**src/rtl/freq_pkg.sv**
```systemverilog
// Shared constants and helpers for the TTL frequency counter front end.
package freq_pkg;

   localparam logic [3:0] BCD_DASH = 4'b1010;
   localparam logic [3:0] BCD_NINE = 4'd9;

   // Width of a counter that runs 0..n-1, never narrower than one bit.
   function automatic int cnt_width(input int n);
      return (n > 1) ? $clog2(n) : 1;
   endfunction

endpackage

```
**src/rtl/bcd_decade_counter.sv**
```systemverilog
// One decade of the BCD count chain: 0..9 with a combinational carry into the
// next decade, a window clear and an overflow hold.
module bcd_decade_counter
   import freq_pkg::*;
(
   input  logic       clk,
   input  logic       rst,
   input  logic       clr,
   input  logic       inc_in,
   input  logic       hold,
   output logic [3:0] digit,
   output logic       carry_out
);

   logic [3:0] digit_q;
   logic [3:0] digit_d;
   logic       at_nine_s;

   assign at_nine_s = (digit_q == BCD_NINE);

   // On clr the pending increment seeds the new window instead of being lost.
   always_comb begin
      digit_d = digit_q;
      if (clr) begin
         digit_d = inc_in ? 4'd1 : 4'd0;
      end else if (inc_in && !hold) begin
         digit_d = at_nine_s ? 4'd0 : digit_q + 4'd1;
      end else begin
         digit_d = digit_q;
      end
   end

   always_ff @(posedge clk) begin
      if (rst) begin
         digit_q <= 4'd0;
      end else begin
         digit_q <= digit_d;
      end
   end

   assign digit     = digit_q;
   // Carry ignores hold so the top decade's carry doubles as the overflow strobe.
   assign carry_out = inc_in & at_nine_s & ~clr;

endmodule

```
**src/rtl/freq_bcd_counter.sv**
```systemverilog
// Gated BCD frequency counter: counts sig_in rising edges per gate window,
// latches the result and scans the digits onto a single decoder code bus.
module freq_bcd_counter
   import freq_pkg::*;
#(
   parameter int NUM_DIGITS  = 4,
   parameter int GATE_CYCLES = 50000000,
   parameter int SCAN_CYCLES = 50000
) (
   input  logic                    clk,
   input  logic                    rst,
   input  logic                    sig_in,
   output logic [3:0]              bcd_digit,
   output logic [NUM_DIGITS-1:0]   digit_sel,
   output logic [4*NUM_DIGITS-1:0] bcd_all,
   output logic                    freq_valid,
   output logic                    overflow
);

   localparam int GW = cnt_width(GATE_CYCLES);
   localparam int SW = cnt_width(SCAN_CYCLES);
   localparam int IW = cnt_width(NUM_DIGITS);
   localparam int BW = 4 * NUM_DIGITS;
   localparam logic [GW-1:0]         GATE_LAST = GW'(GATE_CYCLES - 1);
   localparam logic [SW-1:0]         SCAN_LAST = SW'(SCAN_CYCLES - 1);
   localparam logic [IW-1:0]         IDX_LAST  = IW'(NUM_DIGITS - 1);
   localparam logic [BW-1:0]         DASH_ALL  = {NUM_DIGITS{BCD_DASH}};
   localparam logic [NUM_DIGITS-1:0] SEL_ONE   = {{(NUM_DIGITS-1){1'b0}}, 1'b1};

   logic                  sync1_q, sync2_q, sync_d_q;
   logic                  edge_s;
   logic [GW-1:0]         gate_q, gate_d;
   logic                  gate_end_s;
   logic [BW-1:0]         count_s;
   logic [NUM_DIGITS:0]   carry_s;
   logic                  hold_s;
   logic                  ovf_run_q, ovf_run_d;
   logic [BW-1:0]         bcd_all_q, bcd_all_d;
   logic                  overflow_q, overflow_d;
   logic                  valid_q, valid_d;
   logic [SW-1:0]         scan_q, scan_d;
   logic [IW-1:0]         idx_q, idx_d;
   logic [NUM_DIGITS-1:0] sel_q, sel_d;
   logic [3:0]            code_q, code_d;

   assign edge_s     = sync2_q & ~sync_d_q;
   assign gate_end_s = (gate_q == GATE_LAST);
   assign carry_s[0] = edge_s;
   assign hold_s     = ovf_run_q | carry_s[NUM_DIGITS];

   for (genvar k = 0; k < NUM_DIGITS; k++) begin : g_digit
      bcd_decade_counter u_digit (
         .clk       (clk),
         .rst       (rst),
         .clr       (gate_end_s),
         .inc_in    (carry_s[k]),
         .hold      (hold_s),
         .digit     (count_s[4*k +: 4]),
         .carry_out (carry_s[k+1])
      );
   end

   always_comb begin
      gate_d     = gate_end_s ? '0 : gate_q + GW'(1);
      ovf_run_d  = ovf_run_q;
      bcd_all_d  = bcd_all_q;
      overflow_d = overflow_q;
      valid_d    = valid_q;
      if (gate_end_s) begin
         ovf_run_d  = 1'b0;
         bcd_all_d  = ovf_run_q ? DASH_ALL : count_s;
         overflow_d = ovf_run_q;
         valid_d    = 1'b1;
      end else if (carry_s[NUM_DIGITS]) begin
         ovf_run_d  = 1'b1;
      end else begin
         ovf_run_d  = ovf_run_q;
      end
   end

   // Code and enable are registered from the same index so they switch together.
   always_comb begin
      scan_d = (scan_q == SCAN_LAST) ? '0 : scan_q + SW'(1);
      idx_d  = idx_q;
      if (scan_q == SCAN_LAST) begin
         idx_d = (idx_q == IDX_LAST) ? '0 : idx_q + IW'(1);
      end else begin
         idx_d = idx_q;
      end
      sel_d  = ~(SEL_ONE << idx_q);
      code_d = bcd_all_q[{idx_q, 2'b00} +: 4];
   end

   always_ff @(posedge clk) begin
      if (rst) begin
         sync1_q    <= 1'b0;
         sync2_q    <= 1'b0;
         sync_d_q   <= 1'b0;
         gate_q     <= '0;
         ovf_run_q  <= 1'b0;
         bcd_all_q  <= DASH_ALL;
         overflow_q <= 1'b0;
         valid_q    <= 1'b0;
         scan_q     <= '0;
         idx_q      <= '0;
         sel_q      <= ~SEL_ONE;
         code_q     <= BCD_DASH;
      end else begin
         sync1_q    <= sig_in;
         sync2_q    <= sync1_q;
         sync_d_q   <= sync2_q;
         gate_q     <= gate_d;
         ovf_run_q  <= ovf_run_d;
         bcd_all_q  <= bcd_all_d;
         overflow_q <= overflow_d;
         valid_q    <= valid_d;
         scan_q     <= scan_d;
         idx_q      <= idx_d;
         sel_q      <= sel_d;
         code_q     <= code_d;
      end
   end

   assign bcd_digit  = code_q;
   assign digit_sel  = sel_q;
   assign bcd_all    = bcd_all_q;
   assign freq_valid = valid_q;
   assign overflow   = overflow_q;

endmodule

```
**config.mk**
```make
export PLATFORM = ihp-sg13g2
export DESIGN_NAME = freq_bcd_counter
export DESIGN_NICKNAME = d
export VERILOG_FILES = /design/src/rtl/freq_pkg.sv /design/src/rtl/bcd_decade_counter.sv /design/src/rtl/freq_bcd_counter.sv
export SDC_FILE = /design/constraint.sdc
export NUM_CORES = 1
export LEC_CHECK = 0
export BUFFER_PORTS_ARGS = -buffer_cell sg13g2_buf_2
export CAP_MARGIN = 5
export CORE_MARGIN = 24
export CORE_UTILIZATION = 64
export DETAILED_ROUTE_END_ITERATION = 16
export GPL_ROUTABILITY_DRIVEN = 0
export PLACE_DENSITY = 0.92
export SYNTH_ARGS = -nofsm -noshare
export SYNTH_HDL_FRONTEND = slang
export SYNTH_SLANG_ARGS = --single-unit
```
**constraint.sdc**
```tcl
create_clock -name clk -period 4.2 [get_ports clk]
set_clock_uncertainty 0.1 [all_clocks]
set_input_delay 0.84 -clock clk [delete_from_list [all_inputs] [get_ports clk]]
set_output_delay 0.84 -clock clk [all_outputs]
set_load 0.005 [all_outputs]
```
==> out/metrics.sh, run 1 <==
SYNTH_COMB_AREA_LEADER='simple AND/OR/NAND/NOR gates'
POST-ROUTE-WORST-SETUP-SLACK_PS=2284
P_LEAK_nW=220.8
CRIT_PATH_CELL_TRACE='and4_2, nand4_1, or4_1, nor3_2, buf_1, buf_1, a22oi_1, inv_1'
DRT-INITIAL-DRC-COUNT=281
IOS=29
POWER_SWITCHING_mW=0.2357
MAX-SLEW-MARGIN-REL_PCT=80.74
NETLIST.TOP_CELL.BY_AREA='dfrbpq_1'
ROUTED-VIA-COUNT=3201
NUMCLOCKSINKS=90
END_KIND='flop'
MIN_PATH_TYPE='flop to flop'
REQUIRED_TIME_AT_THE_ENDPOINT_OF_THE_CRITICAL_PATH_PS=4320
CTS.ROOT.BUFFER_CELL='buf_4'
NETS=554
REPORT.FINAL.HOLD_VIOL_COUNT=0
PATH_CLK_SLEW_PS=30
TIMING.CRITICAL_PATH.SLOWEST_STAGE_CELL='or4_1'
GRT_FIRST_PASS_WIRELENGTH_MM=20.85
SLEW_AT_THE_PIN_WITH_THE_WORST_MAX_SLEW_SLACK_PS=482.8
POWER.DENSITY_nW_PER_UM2=188.5
SYNTH_SEQUENTIAL_AREA_RATIO_PCT=57.93
AREA_GROWTH_SYN_TO_LAYOUT_PCT=17.19
GLOBALROUTEOVERFLOWTOTAL=0
FLOORPLAN.INITIALDENSITY_PCT=66.00
CRITPATHARRIVALTIME_PS=2040
METAL2_LENGTH_MM=7.193
FANOUT_VIOLATIONS=1
TIMING.SETUP.TNS_PS=0
DETAILEDPLACEMENTHPWL_MM=9.246
CORE-AREA_UM2=11530
MAX-CAP-VIOLATIONS=0
GRT_PASS1_VIAS=3185
FMAX_MHz=522.0
SYN_AREA_PER_CELL_UM2=18.43
POST_CTS_RESIZE_COUNT=0
DRC=0
FINALWORSTPATHREQUIREDPERIOD_PS=1916
MAXSLEWVIOLCOUNT=0
CTS_BUFFERS=17
WL_METAL3_MM=4.565
MAXIMUM_NUMBER_OF_PINS_ON_ONE_NET_BEFORE_GLOBAL_ROUTE_REPAIR=17
DIE-AREA_UM2=24670
DRT-VIAS-PER-INSTANCE=5.768
ANTENNA_CELLS=0
POWER.SHARE.COMBINATIONAL_PCT=1.7
SYNTH_TOP_CELLS_BY_AREA='dfrbpq_1 58%, nor2_1 6.1%, xor2_1 5.0%'
FIN_CRIT_SH_PCT=45.61
CORE.ROWCOUNT=28
CRITPATHKIND='flop to flop'
YS_FF_LATCH=90
YOSYSTOPAREACELLSHARE_PCT=57.93
WORST-PATH-MAX-FANOUT=7
SEQ_POWER_SHARE_PCT=68.5
DIEWIDTH_UM=157.1
CTS_HOLD_REPAIR.BUFFERS=0
CLOCKPOWERSHARE_PCT=29.8
TRITONCTS_CLOCK_TREE='built'
GLOBALROUTETOTALUTIL_PCT=7.620
STATUS='complete, but fails checks'
VIOLATIONS='fanout limit'
SWSHARE_PCT=14.02
PEAKVDDDROP_mV=2.086
DETAIL_ROUTE.WL_PER_CELL_UM=22.78
CTS_SETUP_BUFFERS=0
SETUP-VIOLATIONS-FINAL=0
PLACEMENT.IO_BUFFERS=28
WELL_TAP_COUNT=0
SYNTHESIS.AREA_UM2=7611
POST_ROUTE_WL_MM=12.64
SYNTHCELLS=413
DRIVE_ABOVE_1_SHARE_PCT=9.550
GRT_SETUP_UNREPAIRED='false'
SYNTH_SIMPLE_GATE_AREA_SHARE_PCT=21.29
CRIT_PATH_START_KIND='flop'
SYNTH_XOR_XNOR_AREA_SHARE_PCT=9.154
SYNTHDISTINCTLIBCELLS=33
H-TREE-DEPTH=4
SYNTH_COMPOUND_AREA_SHARE_PCT=5.118
DETAIL_ROUTE.FIRST_PASS.ITERATIONS=4
CRITPATHMAXSTAGEDELAY_PS=300
MUX_CELL_AREA_SHARE_AFTER_SYNTHESIS_PCT=2.241
CHIPHEIGHT_UM=157.1
CRITPATHMOSTFREQUENTCELL='buf_1'
PRECTSSETUPSLACK_PS=2120
ANT_NETS=0
DR_WL_METAL4_UM=884
YOSYSWARNINGS=1
POWER_REPORT.INTERNAL_TOTAL_mW=1.445
CLKLATENCYLATEPIN_PS=340
CLOCKBUFFERDEPTH=2
ANTENNA_FOUND_INITIAL=0
## cells in the mapped netlist
master    instances
or4_1             2
nand2_1          33
nand4_1          13
o21ai_1           8
nor3_1            5
nand3_1          15
a21o_1            2
dfrbpq_1         90
a21oi_1          13
xor2_1           26
nor3_2            3
or3_1             2
and4_1            4
and4_2            1
buf_1             5
and3_1            1
nor4_1            4
mux4_1            4
buf_4             1
a22oi_1          16
xnor2_1          22
inv_1            38
nand2b_1          7
nor2_2            1
nor4_2            3
mux2_1            1
buf_2             4
nor2b_1           9
nor2_1           64
buf_8             1
tiehi             1
nand3b_1          3
and2_1           11
## power groups by stage
stage,Sequential (mW),Combinational [mW],Clock [mW]
after global placement,1.16,0.0238,0
after global routing,1.15,0.0319,0.542
after CTS,1.15,0.0252,0.510
final,1.15,0.0280,0.501
after detailed placement,1.16,0.0249,0
after floorplan,1.16,0.0208,0
## critical path: cells and delay by family, from the launching register on
| family | cells | cell delay [ps] |
|---|---|---|
| buffers and inverters | 3 | 400 |
| AOI/OAI and AO/OA | 1 | 90 |
| DFF | 1 | 250 |
| and+or+nand+nor | 4 | 960 |
## logic make-up after synthesis
family	Yosys count
AND/OR/NAND/NOR	181
other	1
multiplexers	5
AO/OA/AOI/OAI	39
flip-flops	90
XOR/XNOR	48
buffers and inverters	49
## sequential cells by signal (all words and copies together), names as in the netlist
| name | flops |
|---|---|
| scan_q | 16 |
| freq_valid | 1 |
| bcd_all | 16 |
| sync2_q | 1 |
| g_digit.u_digit.digit | 16 |
| gate_q | 26 |
| sync_d_q | 1 |
| overflow | 1 |
| idx_q | 2 |
| ovf_run_q | 1 |
| sync1_q | 1 |
| bcd_digit | 4 |
| digit_sel | 4 |
## per-layer routing
metal	global-route usage (%)	part of all wire, %
Metal3	9.665	36
Metal2	21.58	57
Metal5	0	0
Metal4	0.7681	7.0
## metrics by stage
| step | total power [mW] | hold slack (ps) | util (%) | std cells | cell area, um2 |
|---|---|---|---|---|---|
| 2_1_floorplan | 1.183 | 146.4 | - | 502 | 8257 |
| 3_3_place_gp | 1.187 | 157.6 | 73.66 | 532 | 8495 |
| 3_5_place_dp | 1.189 | 163.9 | 73.66 | 532 | 8495 |
| 4_1_cts | 1.687 | 168.0 | 77.34 | 555 | 8920 |
| 5_1_grt | 1.726 | 179.1 | 77.34 | 555 | 8920 |
| 6_report | 1.681 | 170.9 | 77.34 | 555 | 8920 |
## cell type report
cell class | instances | area (um2)
Fill cell | 424 | 2613
Clock buffer | 17 | 391.9
Multi-Input combinational cell | 273 | 2878
Inverter | 38 | 206.8
Tie cell | 90 | 653.2
Sequential cell | 90 | 4409
Timing Repair Buffer | 41 | 348.4
Clock inverter | 6 | 32.66
## layout by cell type, fill, tap and decap left out, types with 2 or more instances in the layout
cell      instances
nor2_1           64
dfrbpq_1         90
buf_8            16
nand2b_1          7
nand3b_1          3
buf_1            13
xnor2_1          22
buf_2            28
and2_1           11
nand3_1          15
or3_1             2
a21o_1            2
xor2_1           26
a21oi_1          13
nor4_1            4
mux4_1            4
nor3_1            5
nor2b_1           9
a22oi_1          16
nor4_2            3
nand4_1          13
tiehi            90
or4_1             2
nor3_2            3
nand2_1          33
and4_1            4
o21ai_1           8
inv_1            44
## path summary, 6_finish.rpt
kind              slack [ps]     endpoint      start  cells after the start
hold reg to reg          170      sync2_q    sync1_q                      1
setup reg to reg        2280  bcd_all[10]  gate_q[0]                      8
hold / removal           170      sync2_q    sync1_q                      1
setup / recovery        2280  bcd_all[10]  gate_q[0]                      8
Note: power is estimated with default switching activity, not from simulation.
==> inputs of run 2 (changes only) <==
--- a/config.mk
+++ b/config.mk
@@ -8,10 +8,10 @@
 export BUFFER_PORTS_ARGS = -buffer_cell sg13g2_buf_2
 export CAP_MARGIN = 5
 export CORE_MARGIN = 24
-export CORE_UTILIZATION = 64
+export CORE_UTILIZATION = 53
 export DETAILED_ROUTE_END_ITERATION = 16
 export GPL_ROUTABILITY_DRIVEN = 0
-export PLACE_DENSITY = 0.92
+export PLACE_DENSITY = 0.82
 export SYNTH_ARGS = -nofsm -noshare
 export SYNTH_HDL_FRONTEND = slang
 export SYNTH_SLANG_ARGS = --single-unit
==> constraint.sdc (replaced) <==
create_clock -name clk -period 1.7 [get_ports clk]
set_clock_uncertainty 0.1 [all_clocks]
set_input_delay 0.34 -clock clk [delete_from_list [all_inputs] [get_ports clk]]
set_output_delay 0.34 -clock clk [all_outputs]
set_load 0.005 [all_outputs]
==> out/metrics.sh, run 2 (synthesized netlist as in run 1, its figures left out) <==
CTS.ROOT.BUFFER_CELL='buf_4'
POWER_SWITCHING_mW=0.5706
TRITONCTS_CLOCK_TREE='built'
LAYOUT_FILLER_CELL_COUNT=691
MAX-SLEW-MARGIN-REL_PCT=89.14
POWER.SHARE.COMBINATIONAL_PCT=1.9
FLOORPLAN.INITIALDENSITY_PCT=54.35
REPORT.FINAL.HOLD_VIOL_COUNT=0
DRT-INITIAL-DRC-COUNT=113
REGTOREGSETUPSLACK_PS=120
POWER.DENSITY_nW_PER_UM2=458.1
ANT_NETS=0
AREA_GROWTH_SYN_TO_LAYOUT_PCT=19.05
CLKLATENCYLATEPIN_PS=330
FMAX_MHz=632.1
CORE-AREA_UM2=14010
GLOBALROUTEOVERFLOWTOTAL=0
WL_METAL3_MM=4.271
LARGEST_REGISTER_FFS=26
POWER_REPORT.INTERNAL_TOTAL_mW=3.580
DIE-AREA_UM2=28170
TIMING.SETUP.TNS_PS=0
MIN_PATH_CELLS=2
SETUP-VIOLATIONS-FINAL=0
WORST-PATH-MAX-FANOUT=7
REQUIRED_TIME_AT_THE_ENDPOINT_OF_THE_CRITICAL_PATH_PS=1810
CTS_SETUP_BUFFERS=0
GRT_SETUP_UNREPAIRED='false'
GRT_FIRST_PASS_WIRELENGTH_MM=19.10
FINALWORSTPATHREQUIREDPERIOD_PS=1582
DRIVE_ABOVE_1_SHARE_PCT=11.03
TOP_REGISTER='gate_q'
CTS_HOLD_REPAIR.BUFFERS=0
NETS=561
GLOBALROUTETOTALUTIL_PCT=5.859
METAL2_LENGTH_MM=6.988
GRT_PASS1_VIAS=3108
DRC=0
CLOCKBUFFERDEPTH=2
PEAKVDDDROP_mV=4.212
CRITPATHARRIVALTIME_PS=1700
CRIT_PATH_START_KIND='flop'
POST_CTS_RESIZE_COUNT=0
CRITPATHKIND='flop to flop'
DR_WL_METAL4_UM=189
MIN_PATH_TYPE='primary input to flop'
PLACEMENT.IO_BUFFERS=28
DETAILEDPLACEMENTHPWL_MM=8.972
FINISH.INSTANCE_AREA_UM2=9061
DIEWIDTH_UM=167.8
ROUTED-VIA-COUNT=2979
ANTENNA_CELLS=0
DETAIL_ROUTE.WL_PER_CELL_UM=20.37
FANOUT_VIOLATIONS=1
PLACEDINSTANCEAREA_UM2=8627
VIOLATIONS='fanout limit'
IOS=29
CRITPATHLAUNCH='gate_q[0]'
FF2FF_PATH_DEPTH=7
STATUS='complete, but fails checks'
END_KIND='flop'
HP-START='sig_in'
POST_ROUTE_WL_MM=11.45
FIN_CRIT_SH_PCT=93.07
TIMING.HOLD.WORST_ENDPOINT='sync1_q'
CTS_BUFFERS=17
H-TREE-DEPTH=4
WELL_TAP_COUNT=0
MAXIMUM_NUMBER_OF_PINS_ON_ONE_NET_BEFORE_GLOBAL_ROUTE_REPAIR=17
MAXSLEWVIOLCOUNT=0
SEQ_POWER_SHARE_PCT=68.6
SLEW_AT_THE_PIN_WITH_THE_WORST_MAX_SLEW_SLACK_PS=272.3
ANTENNA_FOUND_INITIAL=0
CLOCKPOWERSHARE_PCT=29.6
CORE.ROWCOUNT=31
DETAIL_ROUTE.FIRST_PASS.ITERATIONS=4
SWSHARE_PCT=13.75
MAX-CAP-VIOLATIONS=0
DRT-VIAS-PER-INSTANCE=5.301
TIMING.RR.END='g_digit[1].u_digit.digit[2]'
PATH_CLK_SLEW_PS=30
CHIPHEIGHT_UM=167.8
NUMCLOCKSINKS=90
MOST-COMMON-LAYOUT-CELLS='90 x dfrbpq_1, 90 x tiehi, 64 x nor2_1'
CRIT-REG2REG-LAUNCH='gate_q[0]'
P_LEAK_nW=352.3
-- run 2: cell count changes in the layout (fill, tap and decap cells not counted), sizes merged --
| cell | before | now |
|---|---|---|
| buf | 58 | 65 |
-- run 2: cell type report --
cell class                 instances  area, um2  area share [%]
timing repair buffer              48      486.3           5.366
multi-input combinational        273       2881           31.80
inverter                          38      206.8           2.283
tie                               90      653.2           7.209
sequential                        90       4409           48.66
clock inverter                     6      32.66          0.3604
clock buffer                      17      391.9           4.325
-- run 2: per-layer routing --
| layer | vias up | GRT usage (%) | part of all wire (%) |
|---|---|---|---|
| Metal4 | 0 | 0 | 1.7 |
| Metal2 | 1282 | 16.50 | 61 |
| Metal5 | - | 0 | 0 |
| Metal3 | 44 | 7.926 | 37 |
| Metal1 | 1653 | - | - |
-- run 2: critical path: stages, from the launching register on --
cell and delay (ps):
dfrbpq_1 240, and4_2 230, nand4_1 190, nor4_2 160, buf_2 160, o21ai_1 140, or3_1 160, a21oi_1 70
-- run 2: power by group through the flow --
stage | Clock [mW] | Sequential (mW) | Combinational (mW)
after global placement | 0 | 2.87 | 0.0720
after floorplan | 0 | 2.87 | 0.0512
after global routing | 1.34 | 2.84 | 0.0888
final | 1.23 | 2.85 | 0.0777
after detailed placement | 0 | 2.88 | 0.0743
after CTS | 1.25 | 2.84 | 0.0747
-- run 2: worst max path at each step --
stage,endpoint
floorplan,bcd_all[8]
global placement,g_digit[2].u_digit.digit[3]
global route,g_digit[1].u_digit.digit[2]
CTS,g_digit[1].u_digit.digit[3]
finish,g_digit[1].u_digit.digit[2]
detailed placement,g_digit[1].u_digit.digit[3]
-- run 2: per-stage QoR --
step	cells	util [%]	setup slack [ps]	total power [mW]	hold slack [ps]
final	562	64.70	117.9	4.151	61.33
after global routing	562	64.70	21.40	4.272	24.74
after CTS	562	64.63	56.06	4.171	54.81
after detailed placement	539	61.60	71.99	2.949	154.0
after global placement	539	61.60	151.0	2.946	156.2
after floorplan	502	-	254.5	2.924	146.4
==> inputs of run 3 (changes only) <==
--- a/config.mk
+++ b/config.mk
@@ -5,11 +5,10 @@
 export SDC_FILE = /design/constraint.sdc
 export NUM_CORES = 1
 export LEC_CHECK = 0
-export BUFFER_PORTS_ARGS = -buffer_cell sg13g2_buf_2
 export CAP_MARGIN = 5
-export CORE_MARGIN = 24
-export CORE_UTILIZATION = 53
+export CORE_UTILIZATION = 55
 export DETAILED_ROUTE_END_ITERATION = 16
+export DONT_BUFFER_PORTS = 1
 export GPL_ROUTABILITY_DRIVEN = 0
 export PLACE_DENSITY = 0.82
 export SYNTH_ARGS = -nofsm -noshare
==> constraint.sdc (replaced) <==
create_clock -name clk -period 1.7 [get_ports clk]
set_clock_uncertainty 0.1 [all_clocks]
set_input_delay 0.085 -clock clk [delete_from_list [all_inputs] [get_ports clk]]
set_output_delay 0.085 -clock clk [all_outputs]
set_load 0.005 [all_outputs]
==> out/metrics.sh, run 3 (synthesized netlist as in run 1, its figures left out) <==
STATUS='complete, but fails checks'
VIOLATIONS='fanout limit'
CRITPATHLAUNCH='gate_q[1]'
DIE-AREA_UM2=23300
WORST-PATH-MAX-FANOUT=8
AREA_GROWTH_SYN_TO_LAYOUT_PCT=15.71
H-TREE-DEPTH=4
CRIT-REG2REG-LAUNCH='gate_q[1]'
GLOBALROUTEOVERFLOWTOTAL=0
POWER.DENSITY_nW_PER_UM2=472.1
TOP_REGISTER='gate_q'
SLEW_AT_THE_PIN_WITH_THE_WORST_MAX_SLEW_SLACK_PS=253.5
MULTIINPUTGATEAREA_UM2=2878
REPORT.FINAL.HOLD_VIOL_COUNT=0
FANOUT_VIOLATIONS=1
WHS_PS=130.8
PLACEMENT.IO_BUFFERS=0
CTS.ROOT.BUFFER_CELL='buf_4'
GRT_PASS1_VIAS=3039
SETUP-VIOLATIONS-FINAL=0
NETS=539
LAYOUT_FILLER_CELL_COUNT=633
REGISTER_AREA_UM2=4409
CRIT_PATH_START_KIND='flop'
CRITPATHKIND='flop to flop'
CLOCKBUFFERDEPTH=2
FIN_TOTAL_PWR_mW=4.158
REGTOREGSETUPSLACK_PS=90
TIMING.RR.END='bcd_all[10]'
DETAILEDPLACEMENTHPWL_MM=8.712
GLOBALROUTETOTALUTIL_PCT=7.067
PEAKVDDDROP_mV=7.666
GRT_FIRST_PASS_WIRELENGTH_MM=18.94
DETAIL_ROUTE.FIRST_PASS.ITERATIONS=4
ANTENNA_CELLS=0
WELL_TAP_COUNT=0
DRC=0
CORE.ROWCOUNT=30
POST_LAYOUT_NONFILLER_INSTANCES=540
CTS_BUFFERS=17
FMAX_MHz=620.7
FLOORPLAN.INITIALDENSITY_PCT=57.31
FIN_CRIT_SH_PCT=94.77
P_LEAK_nW=321.7
MAX-CAP-VIOLATIONS=0
ANT_NETS=0
POST_ROUTE_WL_MM=11.52
CHIPHEIGHT_UM=152.6
MIN_PATH_TYPE='primary input to flop'
FINALWORSTPATHREQUIREDPERIOD_PS=1611
DRT-INITIAL-DRC-COUNT=121
IOS=29
CLKLATENCYLATEPIN_PS=330
LARGEST_REGISTER_FFS=26
END_KIND='flop'
CORE-AREA_UM2=13280
MOST-COMMON-LAYOUT-CELLS='90 x dfrbpq_1, 90 x tiehi, 64 x nor2_1'
FF2FF_PATH_DEPTH=8
MAXSLEWVIOLCOUNT=0
CRIT_PATH_END='bcd_all[10]'
MAXIMUM_NUMBER_OF_PINS_ON_ONE_NET_BEFORE_GLOBAL_ROUTE_REPAIR=21
PATH_CLK_SLEW_PS=30
REQUIRED_TIME_AT_THE_ENDPOINT_OF_THE_CRITICAL_PATH_PS=1820
DETAIL_ROUTE.WL_PER_CELL_UM=21.34
DRIVE_ABOVE_1_SHARE_PCT=6.111
TRITONCTS_CLOCK_TREE='built'
MAX-SLEW-MARGIN-REL_PCT=89.89
NUMCLOCKSINKS=90
CRITPATHARRIVALTIME_PS=1730
TIMING.SETUP.TNS_PS=0
UTILIZATION_PCT=66.31
DRT-VIAS-PER-INSTANCE=5.463
ANTENNA_FOUND_INITIAL=0
PLACED_CELLS_INCL_TAPS=508
ROUTED-VIA-COUNT=2950
DIEWIDTH_UM=152.6
-- run 3: cell types whose count changed in the layout (fill, tap and decap cells not counted) --
cell | previous run | this run
buf_1 | 12 | 16
buf_2 | 31 | 7
buf_8 | 21 | 17
dlygate4sd3_1 | 0 | 2
nand2_1 | 32 | 33
nand2_2 | 1 | 0
-- run 3: layout make-up --
cell class                 instances  share of cell area [%]
sequential                        90                   50.06
clock buffer                      17                   4.450
tie                               90                   7.417
timing repair buffer              26                   2.678
clock inverter                     6                  0.3708
inverter                          38                   2.349
multi-input combinational        273                   32.67
-- run 3: timing repair --
item                                   in CTS  in global routing
setup buffers                               0                  4
setup endpoints to repair                   0                 43
resized for setup                           0                  1
hold buffers                                2                  0
endpoints found under the hold margin      39                  0
-- run 3: per-layer routing --
layer / global-route usage [%] / wire length, um / vias up
Metal5: 0 / 0 / -
Metal4: 0.01962 / 357 / 0
Metal3: 9.857 / 4476 / 58
Metal2: 19.62 / 6689 / 1283
Metal1: - / - / 1609
-- run 3: worst min path at each step --
stage,to,cells after the start,startpoint,slack (ps)
floorplan,sync1_q,1,sig_in,80
global placement,scan_q[0],1,rst,50
detailed placement,scan_q[0],1,rst,50
CTS,sync1_q,2,sig_in,130
global route,gate_q[4],2,rst,120
finish,sync1_q,2,sig_in,130
-- run 3: where the power goes --
group	switching [mW]	internal (mW)
combinational	0.0524	0.0194
clock	0.519	0.720
sequential	0.0113	2.84
total	0.583	3.57
-- run 3: metrics by stage --
stage | setup slack, ps | instance area (um2)
3_5_place_dp | 41.18 | 8292
4_1_cts | 23.98 | 8749
6_report | 88.89 | 8807
2_1_floorplan | 254.5 | 8257
3_3_place_gp | 139.7 | 8292
5_1_grt | -3.543 | 8807
-- run 3: worst max-delay path, stage by stage, from the launching register on --
cell      delay, ps
dfrbpq_1        240
and4_2          250
nand4_1         110
buf_2           120
or4_1           240
nor3_2          150
buf_2           180
a22oi_1          80
inv_1            40
